--- config.mk ---
export PLATFORM = ihp-sg13g2
export DESIGN_NAME = window_scan_ctrl
export DESIGN_NICKNAME = d
export VERILOG_FILES = /design/src/rtl/window_scan_ctrl.sv
export SDC_FILE = /design/constraint.sdc
export NUM_CORES = 1
export LEC_CHECK = 0
export ABC_AREA = 1
export BUFFER_PORTS_ARGS = -buffer_cell sg13g2_buf_2
export CAP_MARGIN = 20
export CORE_ASPECT_RATIO = 1.25
export CORE_UTILIZATION = 40
export DETAILED_ROUTE_END_ITERATION = 8
export HOLD_SLACK_MARGIN = 0.03
export SLEW_MARGIN = 10
export SYNTH_ARGS = -nofsm -noshare
export SYNTH_HDL_FRONTEND = slang
export SYNTH_SLANG_ARGS = --single-unit
--- constraint.sdc ---
create_clock -name clk -period 1.3 [get_ports clk]
set_input_delay 0.26 -clock clk [delete_from_list [all_inputs] [get_ports clk]]
set_output_delay 0.26 -clock clk [all_outputs]
set_load 0.05 [all_outputs]
--- src/rtl/window_scan_ctrl.sv ---
// Raster-scan sequencer for the 7x7 MAU window: pixel handshake, row/col, window valid.
// Optional WSC_ERR_CHECK_EN: s_sof mid-frame restarts the frame and pulses sof_err.
module window_scan_ctrl #(
  parameter int IMG_W   = 640,
  parameter int IMG_H   = 480,
  parameter int WIN     = 7,
  parameter int CW      = 10,
  parameter int RW      = 10,
  parameter int WIN_LAT = 2
) (
  input  logic          clk,
  input  logic          reset,
  input  logic          s_valid,
  output logic          s_ready,
  input  logic          s_sof,
  output logic          shift_en,
  output logic          m_valid,
  input  logic          m_ready,
  output logic [RW-1:0] center_row,
  output logic [CW-1:0] center_col,
  output logic          frame_done,
  output logic          busy,
  output logic          sof_err
);

  typedef enum logic [1:0] {
    IDLE,
    RUN,
    DRAIN
  } state_t;

  localparam int LW   = $clog2(WIN_LAT + 1);
  localparam int HALF = WIN / 2;

  state_t          state;
  logic [RW-1:0]   row;
  logic [CW-1:0]   col;
  // Edges left before the MAU window settles; nonzero means a window is in flight.
  logic [LW-1:0]   lat_cnt;

  logic pend;
  logic accept;
  logic hs;
  logic win_px;
  logic last_px;
  logic restart;

  assign pend    = lat_cnt != '0;
  assign accept  = s_valid && s_ready;
  assign hs      = m_valid && m_ready;
  assign win_px  = (row >= RW'(WIN - 1)) && (col >= CW'(WIN - 1));
  assign last_px = (row == RW'(IMG_H - 1)) && (col == CW'(IMG_W - 1));
  assign busy    = state != IDLE;

  always_comb begin
    s_ready = 1'b0;
    unique case (state)
      IDLE:    s_ready = 1'b1;
      RUN:     s_ready = !pend && !(m_valid && !m_ready);
      DRAIN:   s_ready = 1'b0;
      default: s_ready = 1'b0;
    endcase
  end

  // IDLE swallows pixels until start-of-frame; those never reach the MAU.
  assign shift_en = accept && ((state != IDLE) || s_sof);

`ifdef WSC_ERR_CHECK_EN
  assign restart = accept && s_sof && (state == RUN);
`else
  assign restart = 1'b0;
`endif

  always_ff @(posedge clk or posedge reset) begin
    if (reset) begin
      state      <= IDLE;
      row        <= '0;
      col        <= '0;
      lat_cnt    <= '0;
      m_valid    <= 1'b0;
      center_row <= '0;
      center_col <= '0;
      frame_done <= 1'b0;
      sof_err    <= 1'b0;
    end else begin
      frame_done <= 1'b0;
      sof_err    <= 1'b0;
      if (hs) m_valid <= 1'b0;
      if (pend) begin
        lat_cnt <= lat_cnt - LW'(1);
        if (lat_cnt == LW'(1)) m_valid <= 1'b1;
      end
      unique case (state)
        IDLE: begin
          if (shift_en) begin
            row   <= '0;
            col   <= CW'(1);
            state <= RUN;
          end
        end
        RUN: begin
          if (restart) begin
            sof_err <= 1'b1;
            m_valid <= 1'b0;
            lat_cnt <= '0;
            row     <= '0;
            col     <= CW'(1);
          end else if (accept) begin
            if (col == CW'(IMG_W - 1)) begin
              col <= '0;
              row <= row + RW'(1);
            end else begin
              col <= col + CW'(1);
            end
            if (win_px) begin
              center_row <= row - RW'(HALF);
              center_col <= col - CW'(HALF);
              if (WIN_LAT == 1) m_valid <= 1'b1;
              else lat_cnt <= LW'(WIN_LAT - 1);
            end
            if (last_px) begin
              row   <= '0;
              col   <= '0;
              state <= DRAIN;
            end
          end
        end
        DRAIN: begin
          if (hs) begin
            frame_done <= 1'b1;
            state      <= IDLE;
          end
        end
        default: state <= IDLE;
      endcase
    end
  end

endmodule

==> results of run 1 <==
power groups by stage:
stage / Combinational (W) / Clock, W / Sequential [W]
final: 0.00206 / 0.000561 / 0.00271
after global routing: 0.00226 / 0.000633 / 0.00275
after CTS: 0.00207 / 0.000587 / 0.00271
after detailed placement: 0.00205 / 0 / 0.00273
after global placement: 0.00203 / 0 / 0.00273
after floorplan: 0.000999 / 0 / 0.00321
stage by stage:
stage	hold slack, ns	util
2_1_floorplan	0.258	-
3_3_place_gp	0.275	0.461
3_5_place_dp	0.270	0.461
4_1_cts	0.198	0.476
5_1_grt	0.185	0.481
6_report	0.212	0.481
cell families (layout without fill, tap and decap cells):
family / after synthesis / count (layout)
AND/OR/NAND/NOR: 142 / 142
XOR/XNOR: 18 / 18
flip-flops: 46 / 46
buffers and inverters: 41 / 109
other: 1 / 1
AO/OA/AOI/OAI: 48 / 48
sequential cells by signal (all words and copies together) (netlist names):
| register | count |
|---|---|
| center_col | 10 |
| center_row | 10 |
| col | 10 |
| frame_done | 1 |
| lat_cnt | 2 |
| m_valid | 1 |
| row | 10 |
| state | 2 |
tightest hold or removal path, cell delays in order:
cell and delay, ns:
buf_2 0.06, nand2_1 0.05, nor3_1 0.03
final timing paths:
| path | startpoint | end | slack, ns | depth (start not counted) |
|---|---|---|---|---|
| setup / recovery | state[1]$_DFFE_PP0P_ | shift_en | 0.11 | 6 |
| hold / removal | m_ready | frame_done$_DFF_PP0_ | 0.21 | 3 |
| hold reg to reg | lat_cnt[0]$_DFF_PP0_ | lat_cnt[1]$_DFF_PP0_ | 0.29 | 2 |
| setup reg to reg | col[7]$_DFFE_PP0P_ | center_row[6]$_DFFE_PP0P_ | 0.11 | 8 |
| max in group asynchronous | reset | col[3]$_DFFE_PP0P_ | 0.61 | 4 |
| min in group asynchronous | reset | center_row[2]$_DFFE_PP0P_ | 0.38 | 2 |
cell type report:
cell class,count,share of cell area
Inverter,32,0.0352
Tie cell,1,0.00142
Clock inverter,2,0.00213
Timing Repair Buffer,66,0.119
Clock buffer,9,0.0256
Multi-Input combinational cell,208,0.373
Sequential cell,46,0.443
layer usage:
layer   up-vias  routed length [µm]  global-route usage
Metal5        -                   0                   0
Metal4        0                  91                   0
Metal3       21                3250              0.0887
Metal2      876                3770               0.124
Metal1     1122                   -                   -
repair_timing:
item / 4_1_cts / 5_1_grt
cloned: 0 / 0
setup buffers: 0 / 5
hold endpoints to repair: 0 / 0
pin swaps: 0 / 2
gates resized for setup: 2 / 6
endpoints found under the setup margin: 1 / 16
placed cells by master, fill, tap and decap left out, types with 2 or more instances in the layout:
| cell type | netlist | final |
|---|---|---|
| dfrbpq_2 | 0 | 4 |
| xnor2_1 | 17 | 17 |
| nand2b_1 | 6 | 6 |
| buf_2 | 4 | 33 |
| nor3_1 | 5 | 5 |
| nand2_1 | 73 | 73 |
| a21oi_1 | 9 | 9 |
| nor2b_1 | 6 | 6 |
| nor3_2 | 5 | 5 |
| buf_4 | 4 | 12 |
| buf_8 | 0 | 3 |
| nand4_1 | 2 | 2 |
| buf_1 | 1 | 27 |
| nor2_1 | 15 | 14 |
| nand3_1 | 20 | 20 |
| inv_1 | 30 | 31 |
| dfrbpq_1 | 46 | 42 |
| nor2_2 | 3 | 4 |
| a22oi_1 | 3 | 3 |
| nand2_2 | 6 | 6 |
| o21ai_1 | 34 | 34 |
| inv_2 | 2 | 3 |
==> summary.txt, run 1 <==
Outcome -> complete, no violations
Sw Pwr -> 0.00186 W
Final clock skew -> 0.00531 ns
Clk pwr share -> 0.105
Via Count -> 2,019
Worst vdd ir -> 9.07 mV
Min Tclk post-route -> 1.19 ns
Worst-path maximum fanout -> 5
Final HPWL DP -> 5.58 mm
Slew Limit Fails -> 0
MaxCap Viol Count -> 0
Placed Area -> 4900 µm²
Syn Area/Cell -> 15.0 µm²
Leading area contributor after synthesis -> dfrbpq_1
CTS Sinks -> 46
Largest stage delay, worst path -> 0.21 ns
Endpoints failing setup -> 0
Period utilization -> 0.919
Layout area overhead -> 14.9%
DRT antenna net count -> 0
DRT Pass-1 Iters -> 4
Synthesized area -> 4440 µm²
First-pass GRT wire length -> 11.7 mm
WP data arrival -> 0.93 ns
Post-synthesis mux area share -> 0
Compound-cell area share of the yosys netlist -> 0.101
First DRT Iteration DRCs -> 65
Tapcells inserted -> 0
Pwr dens -> 1040 nW/µm²
# fillers -> 649
Core area -> 10,600 µm²
Total GRT Usage -> 0.0525
Clock transition at path regs -> 0.05 ns
HP Class -> primary input to flop
Placed Cells -> 348
Final std cell area, no fill -> 5100 µm²
Total congestion overflow -> 0
Flop pwr share -> 0.508
CTS tree -> done
Data required time of the critical path -> 1.04 ns
Mapped Cells -> 296
Crit path cell chain -> nor2_2, nand3_1, nand2_2, nand2_2, nor2b_2, buf_8
Area share of the largest cell type after synthesis -> 0.508
CP dominant cell by count -> nand2_2
WL per Instance -> 19.5 µm
GP Congestion -> 0.497
Syn_nets -> 301
Power, Total -> 0.00533 W
Final nets -> 369
Least-Margin Pin Slew -> 0.196 ns
Int Pwr -> 0.00346 W
RSZ-0062 raised after global routing -> yes
Num rows -> 30
Largest family of logic cells by synthesized area -> simple AND/OR/NAND/NOR gates
Vias/cell -> 5.55
Min setup slack post-route -> 0.105 ns
Pins over their fanout limit -> 0
Part of the Yosys area used for sequential elements -> 0.508
Synth Register Bits -> 46
Comb pwr share -> 0.386
I/O pin count -> 31
Count leader, synth -> nand2_1
LEAKAGE -> 366 nW
Yosys cell types -> 25
Die ar. -> 19,700 µm²
Crit path max-delay family -> simple AND/OR/NAND/NOR gates
Clock Path Buffers -> 2
CP Launch Type -> flop
Drc violations -> 0
Setup TNS -> 0 ns
Synth Flop Type -> dfrbpq_1
Clock latency on the worst-skew pair -> 0.23 ns
Commonest cells in the synthesized netlist -> nand2_1 (73), dfrbpq_1 (46), o21ai_1 (34), inv_1 (30), nand3_1 (20)
Buf/Inv on CP -> 1
Initial antenna violation count -> 0
Die height -> 153 µm
XOR/XNOR share of the synthesized area -> 0.0588
Share of cells above drive strength 1 -> 0.198
Switching Share -> 0.350
TritonCTS buffer count -> 9
Slew HR -> 0.922
Starting density of the core -> 0.418
Post-CTS Hold Fix Bufs -> 0
Area occupied by multi-input gates -> 1900 µm²
Fmax -> 837 MHz
Synth top area cells -> dfrbpq_1 (51%), nand2_1 (12%), o21ai_1 (6.9%)
CP Capture Type -> output pin
Pre-CTS setup slack -> 0.0619 ns
Simple-gate share of the synthesized area -> 0.268
Critical path class -> flop to output pin
FF+latch area -> 2260 µm²
Antenna cell count -> 0
Largest net degree at the start of global routing -> 9
Vias in the first global route -> 2,097
CTS root buffer -> buf_4
Count of input and output buffers -> 29
Finished Layout Cells -> 364
Slowest CP cell -> dfrbpq_2
Width of the chip -> 129 µm
Count of final hold-check violations -> 0
Post-Route WL -> 7.12 mm
Max H-tree Level -> 3
Synth warn -> 1
No activity file was read; power rests on OpenSTA's default activity.
==> run 2, diff against run 1 <==
--- a/config.mk
+++ b/config.mk
@@ -10,8 +10,10 @@
 export CAP_MARGIN = 20
 export CORE_ASPECT_RATIO = 1.25
 export CORE_UTILIZATION = 40
+export CTS_BUF_LIST = sg13g2_buf_4
 export DETAILED_ROUTE_END_ITERATION = 8
 export HOLD_SLACK_MARGIN = 0.03
+export SETUP_SLACK_MARGIN = 0.15
 export SLEW_MARGIN = 10
 export SYNTH_ARGS = -nofsm -noshare
 export SYNTH_HDL_FRONTEND = slang
==> run 2 against run 1 <==
  * Fmax grew 3.3%
  * Worst hold slack got worse by 0.0031 ns
  * Final cell count grew 8.8%
==> summary.txt, run 2 (synthesis gave the netlist of run 1 again) <==
Outcome -> complete, no violations
MaxCap Viol Count -> 0
R2r worst-path depth -> 9
Share of cells above drive strength 1 -> 0.240
Die ar. -> 19,700 µm²
Crit path max-delay family -> simple AND/OR/NAND/NOR gates
R2r startpoint -> col[2]$_DFFE_PP0P_
I/O pin count -> 31
Total congestion overflow -> 0
Count of input and output buffers -> 29
CTS Sinks -> 46
Slew Limit Fails -> 0
Total GRT Usage -> 0.0569
Pins over their fanout limit -> 0
Layout area overhead -> 22.8%
Critical path class -> flop to output pin
Critical Path Sink -> shift_en
Most frequent cells in the layout -> nand2_1 (70), buf_1 (44), buf_2 (39)
Setup TNS -> 0 ns
TritonCTS buffer count -> 9
WL per Instance -> 19.7 µm
Critical path startpoint -> state[1]$_DFFE_PP0P_
Min-delay src -> m_ready
GP Congestion -> 0.494
Via Count -> 2,191
Pre-CTS setup slack -> 0.0542 ns
Clock transition at path regs -> 0.05 ns
LEAKAGE -> 345 nW
CTS tree -> done
Clock latency on the worst-skew pair -> 0.24 ns
CP Capture Type -> output pin
CP dominant cell by count -> nand2_2
Final nets -> 396
Clock Path Buffers -> 2
Final clock skew -> 0.00947 ns
Post-Route WL -> 7.82 mm
Starting density of the core -> 0.418
Least-Margin Pin Slew -> 0.233 ns
Min setup slack post-route -> 0.143 ns
R2r setup slk -> 0.15 ns
Period utilization -> 0.890
HP Class -> primary input to flop
Drc violations -> 0
Global routing Metal4 resource utilization -> 0.000685
First DRT Iteration DRCs -> 94
Worst vdd ir -> 10.5 mV
Final HPWL DP -> 5.72 mm
Fmax -> 864 MHz
Vias in the first global route -> 2,255
Largest stage delay, worst path -> 0.21 ns
Num rows -> 30
Initial antenna violation count -> 0
Metal3 usage -> 0.0872
DRT Pass-1 Iters -> 4
Largest net degree at the start of global routing -> 9
CTS root buffer -> buf_4
RSZ-0062 raised after global routing -> yes
GR peak layer -> Metal2
Power, Total -> 0.00552 W
Vias/cell -> 5.53
R2r endpoint -> row[6]$_DFFE_PP0P_
Width of the chip -> 129 µm
Core area -> 10,600 µm²
Commonest non-fill, non-tap cell in the layout -> nand2_1
Max H-tree Level -> 3
Min Tclk post-route -> 1.16 ns
Grt Metal2 use -> 0.145
Buf/Inv on CP -> 1
Slowest CP cell -> dfrbpq_2
WP data arrival -> 0.90 ns
DRT antenna net count -> 0
Worst path depth -> 6
Data required time of the critical path -> 1.04 ns
Crit path cell chain -> nor2_2, nand3_1, nand2_2, nand2_2, nor2b_2, buf_8
Worst-path maximum fanout -> 4
Antenna cell count -> 0
Tapcells inserted -> 0
CP Launch Type -> flop
Pwr dens -> 1010 nW/µm²
Count of final hold-check violations -> 0
Die height -> 153 µm
Endpoints failing setup -> 0
First-pass GRT wire length -> 12.7 mm
Slew HR -> 0.907
[run 2: per-layer routing]
layer   part of all wire  routed length, µm
Metal5                 0                  0
Metal3              0.42               3320
Metal4             0.030                233
Metal2              0.55               4270
[run 2: tightest hold or removal path: stages]
cell and delay [ns]:
buf_2 0.07, nand2_1 0.05, nor3_1 0.04
[run 2: how the worst min path moves through the flow]
stage | to | cells after the start | slack (ns)
floorplan | lat_cnt[1]$_DFF_PP0_ | 2 | 0.26
global placement | center_col[4]$_DFFE_PP0P_ | 2 | 0.28
detailed placement | lat_cnt[1]$_DFF_PP0_ | 2 | 0.28
CTS | frame_done$_DFF_PP0_ | 3 | 0.20
global route | frame_done$_DFF_PP0_ | 3 | 0.20
finish | frame_done$_DFF_PP0_ | 3 | 0.21
[run 2: per-stage QoR]
step | area (µm²) | hold WS [ns] | instances | util
detailed placement | 4860 | 0.276 | 346 | 0.458
CTS | 5300 | 0.200 | 386 | 0.500
floorplan | 4470 | 0.258 | 296 | -
finish | 5450 | 0.209 | 396 | 0.514
global route | 5450 | 0.202 | 396 | 0.514
global placement | 4860 | 0.275 | 346 | 0.458
[run 2: repair_timing]
action | in CTS | in global routing
endpoints found under the setup margin | 29 | 42
setup buffers | 24 | 10
cloned | 0 | 0
pin swaps | 11 | 11
gates resized for setup | 19 | 17
hold buffers | 0 | 0
hold endpoints to repair | 0 | 0
[run 2: report_power, final]
group | internal, W | switching (W)
clock | 0.000271 | 0.000323
combinational | 0.000778 | 0.00143
sequential | 0.00253 | 0.000186
[run 2: layout make-up]
| type | instances | area (µm²) |
|---|---|---|
| Fill cell | 644 | 5160 |
| Sequential cell | 46 | 2270 |
| Multi-Input combinational cell | 208 | 1930 |
| Timing Repair Buffer | 93 | 894 |
| Inverter | 32 | 183 |
| Clock buffer | 9 | 131 |
| Clock inverter | 7 | 38.1 |
| Tie cell | 1 | 7.26 |
==> run 3, diff against run 2 <==
--- a/config.mk
+++ b/config.mk
@@ -9,10 +9,11 @@
 export BUFFER_PORTS_ARGS = -buffer_cell sg13g2_buf_2
 export CAP_MARGIN = 20
 export CORE_ASPECT_RATIO = 1.25
-export CORE_UTILIZATION = 40
+export CORE_UTILIZATION = 30
 export CTS_BUF_LIST = sg13g2_buf_4
 export DETAILED_ROUTE_END_ITERATION = 8
 export HOLD_SLACK_MARGIN = 0.03
+export PLACE_DENSITY = 0.52
 export SETUP_SLACK_MARGIN = 0.15
 export SLEW_MARGIN = 10
 export SYNTH_ARGS = -nofsm -noshare
==> run 3 against run 2 <==
  * Die area increased by 25%
  * Critical path type is now flop to flop
  * Flip-flop and latch count stayed put
  * Power is 2.6% higher
  * Core utilization fell by 13 points
  * Largest cell class unchanged
  * Combinational power up 6%
==> summary.txt, run 3 (synthesis gave the netlist of run 1 again) <==
Fmax -> 872 MHz
Layout area overhead -> 23.7%
First DRT Iteration DRCs -> 130
Min Tclk post-route -> 1.15 ns
Setup TNS -> 0 ns
CTS root buffer -> buf_4
Post-CTS Hold Fix Bufs -> 0
Period utilization -> 0.882
Slew HR -> 0.916
Pwr dens -> 1030 nW/µm²
TritonCTS buffer count -> 9
Final nets -> 390
Post-Route WL -> 8.36 mm
CP dominant cell by count -> buf_1
Num rows -> 35
MaxCap Viol Count -> 0
CP Launch Type -> flop
Die height -> 171 µm
Final HPWL DP -> 6.20 mm
Worst-path maximum fanout -> 4
HP Class -> primary input to flop
Initial antenna violation count -> 0
Worst path depth -> 10
Data required time of the critical path -> 1.42 ns
Metal3 wire len -> 3.46 mm
Die ar. -> 24,600 µm²
Width of the chip -> 144 µm
Endpoints failing setup -> 0
Max H-tree Level -> 3
Least-Margin Pin Slew -> 0.211 ns
Tapcells inserted -> 0
Metal2 Routed Length -> 4.63 mm
DRT Pass-1 Iters -> 4
Crit path cell chain -> inv_4, nor3_2, buf_1, buf_1, buf_1, buf_1, nand4_1, a21oi_1, nand3_1, nand2_1
Core area -> 14,400 µm²
CP Capture Type -> flop
WL per Instance -> 21.4 µm
Hold Crit Depth -> 3
Power, Total -> 0.00567 W
Count of input and output buffers -> 29
DRT antenna net count -> 0
Critical path class -> flop to flop
Buf/Inv on CP -> 5
Largest net degree at the start of global routing -> 9
Count of final hold-check violations -> 0
Clock latency on the worst-skew pair -> 0.23 ns
Slew Limit Fails -> 0
Worst vdd ir -> 8.76 mV
WP data arrival -> 1.26 ns
Pins over their fanout limit -> 0
CTS tree -> done
First-pass GRT wire length -> 13.0 mm
Clock transition at path regs -> 0.05 ns
DR top layer -> Metal4
Starting density of the core -> 0.309
Vias in the first global route -> 2,192
Total GRT Usage -> 0.0477
Outcome -> complete, no violations
Vias/cell -> 5.63
# fillers -> 935
Routed wl Metal4 -> 276 µm
Most frequent cells in the layout -> nand2_1 (68), buf_2 (43), dfrbpq_1 (36)
LEAKAGE -> 578 nW
R2r worst-path depth -> 10
GP Congestion -> 0.487
Clock Path Buffers -> 2
RSZ-0062 raised after global routing -> yes
Final clock skew -> 0.00879 ns
Antenna cell count -> 0
I/O pin count -> 31
Via Count -> 2,194
Share of cells above drive strength 1 -> 0.274
WHS -> 0.216 ns
Total congestion overflow -> 0
CTS Sinks -> 46
Drc violations -> 0
Slowest CP cell -> dfrbpq_2
Commonest non-fill, non-tap cell in the layout -> nand2_1
Crit path max-delay family -> buffers and inverters
Largest stage delay, worst path -> 0.22 ns
[run 3: changes by cell type in the layout (fill, tap and decap cells not counted), moves of 2 or more]
cell,previous run,this run
buf_1,44,32
buf_2,39,43
inv_1,34,32
nand2_1,70,68
nand2_2,9,11
[run 3: timing repair]
item / 4_1_cts / 5_1_grt
setup buffers: 12 / 13
pin swaps: 6 / 15
gates resized for setup: 17 / 30
setup endpoints to repair: 22 / 39
cloned: 0 / 0
[run 3: final cells by class]
class / count / area [µm²] / area share
Clock buffer: 9 / 131 / 0.0238
Clock inverter: 7 / 38.1 / 0.00694
Inverter: 32 / 191 / 0.0347
Multi-Input combinational cell: 208 / 1940 / 0.354
Sequential cell: 46 / 2270 / 0.413
Tie cell: 1 / 7.26 / 0.00132
Timing Repair Buffer: 87 / 913 / 0.166
[run 3: worst paths after layout]
kind / start / to / slack [ns]
setup / recovery: col[3]$_DFFE_PP0P_ / col[8]$_DFFE_PP0P_ / 0.15
hold / removal: m_ready / frame_done$_DFF_PP0_ / 0.22
setup reg to reg: col[3]$_DFFE_PP0P_ / col[8]$_DFFE_PP0P_ / 0.15
hold reg to reg: lat_cnt[0]$_DFF_PP0_ / lat_cnt[1]$_DFF_PP0_ / 0.29
max in group asynchronous: reset / m_valid$_DFF_PP0_ / 0.65
min in group asynchronous: reset / center_col[7]$_DFFE_PP0P_ / 0.29
[run 3: worst reg2reg max path: stages, from the launching register on]
cell and delay (ns):
dfrbpq_2 0.22, inv_4 0.04, nor3_2 0.14, buf_1 0.11
buf_1 0.07, buf_1 0.07, buf_1 0.07, nand4_1 0.10
a21oi_1 0.10, nand3_1 0.08, nand2_1 0.04
[run 3: layer usage]
metal / up-vias / track usage
Metal5: - / 0
Metal4: 0 / 0.00259
Metal3: 54 / 0.0699
Metal2: 971 / 0.124
Metal1: 1169 / -
[run 3: through the flow]
step           worst slack [ns]  area (µm²)   util  instances
2_1_floorplan             0.156        4470      -        296
3_3_place_gp             0.0750        4890  0.340        349
3_5_place_dp             0.0517        4890  0.340        349
4_1_cts                   0.143        5190  0.362        377
5_1_grt                  0.0539        5490  0.383        390
6_report                  0.154        5490  0.383        390
[run 3: power breakdown]
part           total (W)  internal [W]  switching, W
clock network   0.000603      0.000271      0.000331
registers        0.00272       0.00253      0.000190
logic            0.00234      0.000878       0.00146
total            0.00567       0.00368       0.00199
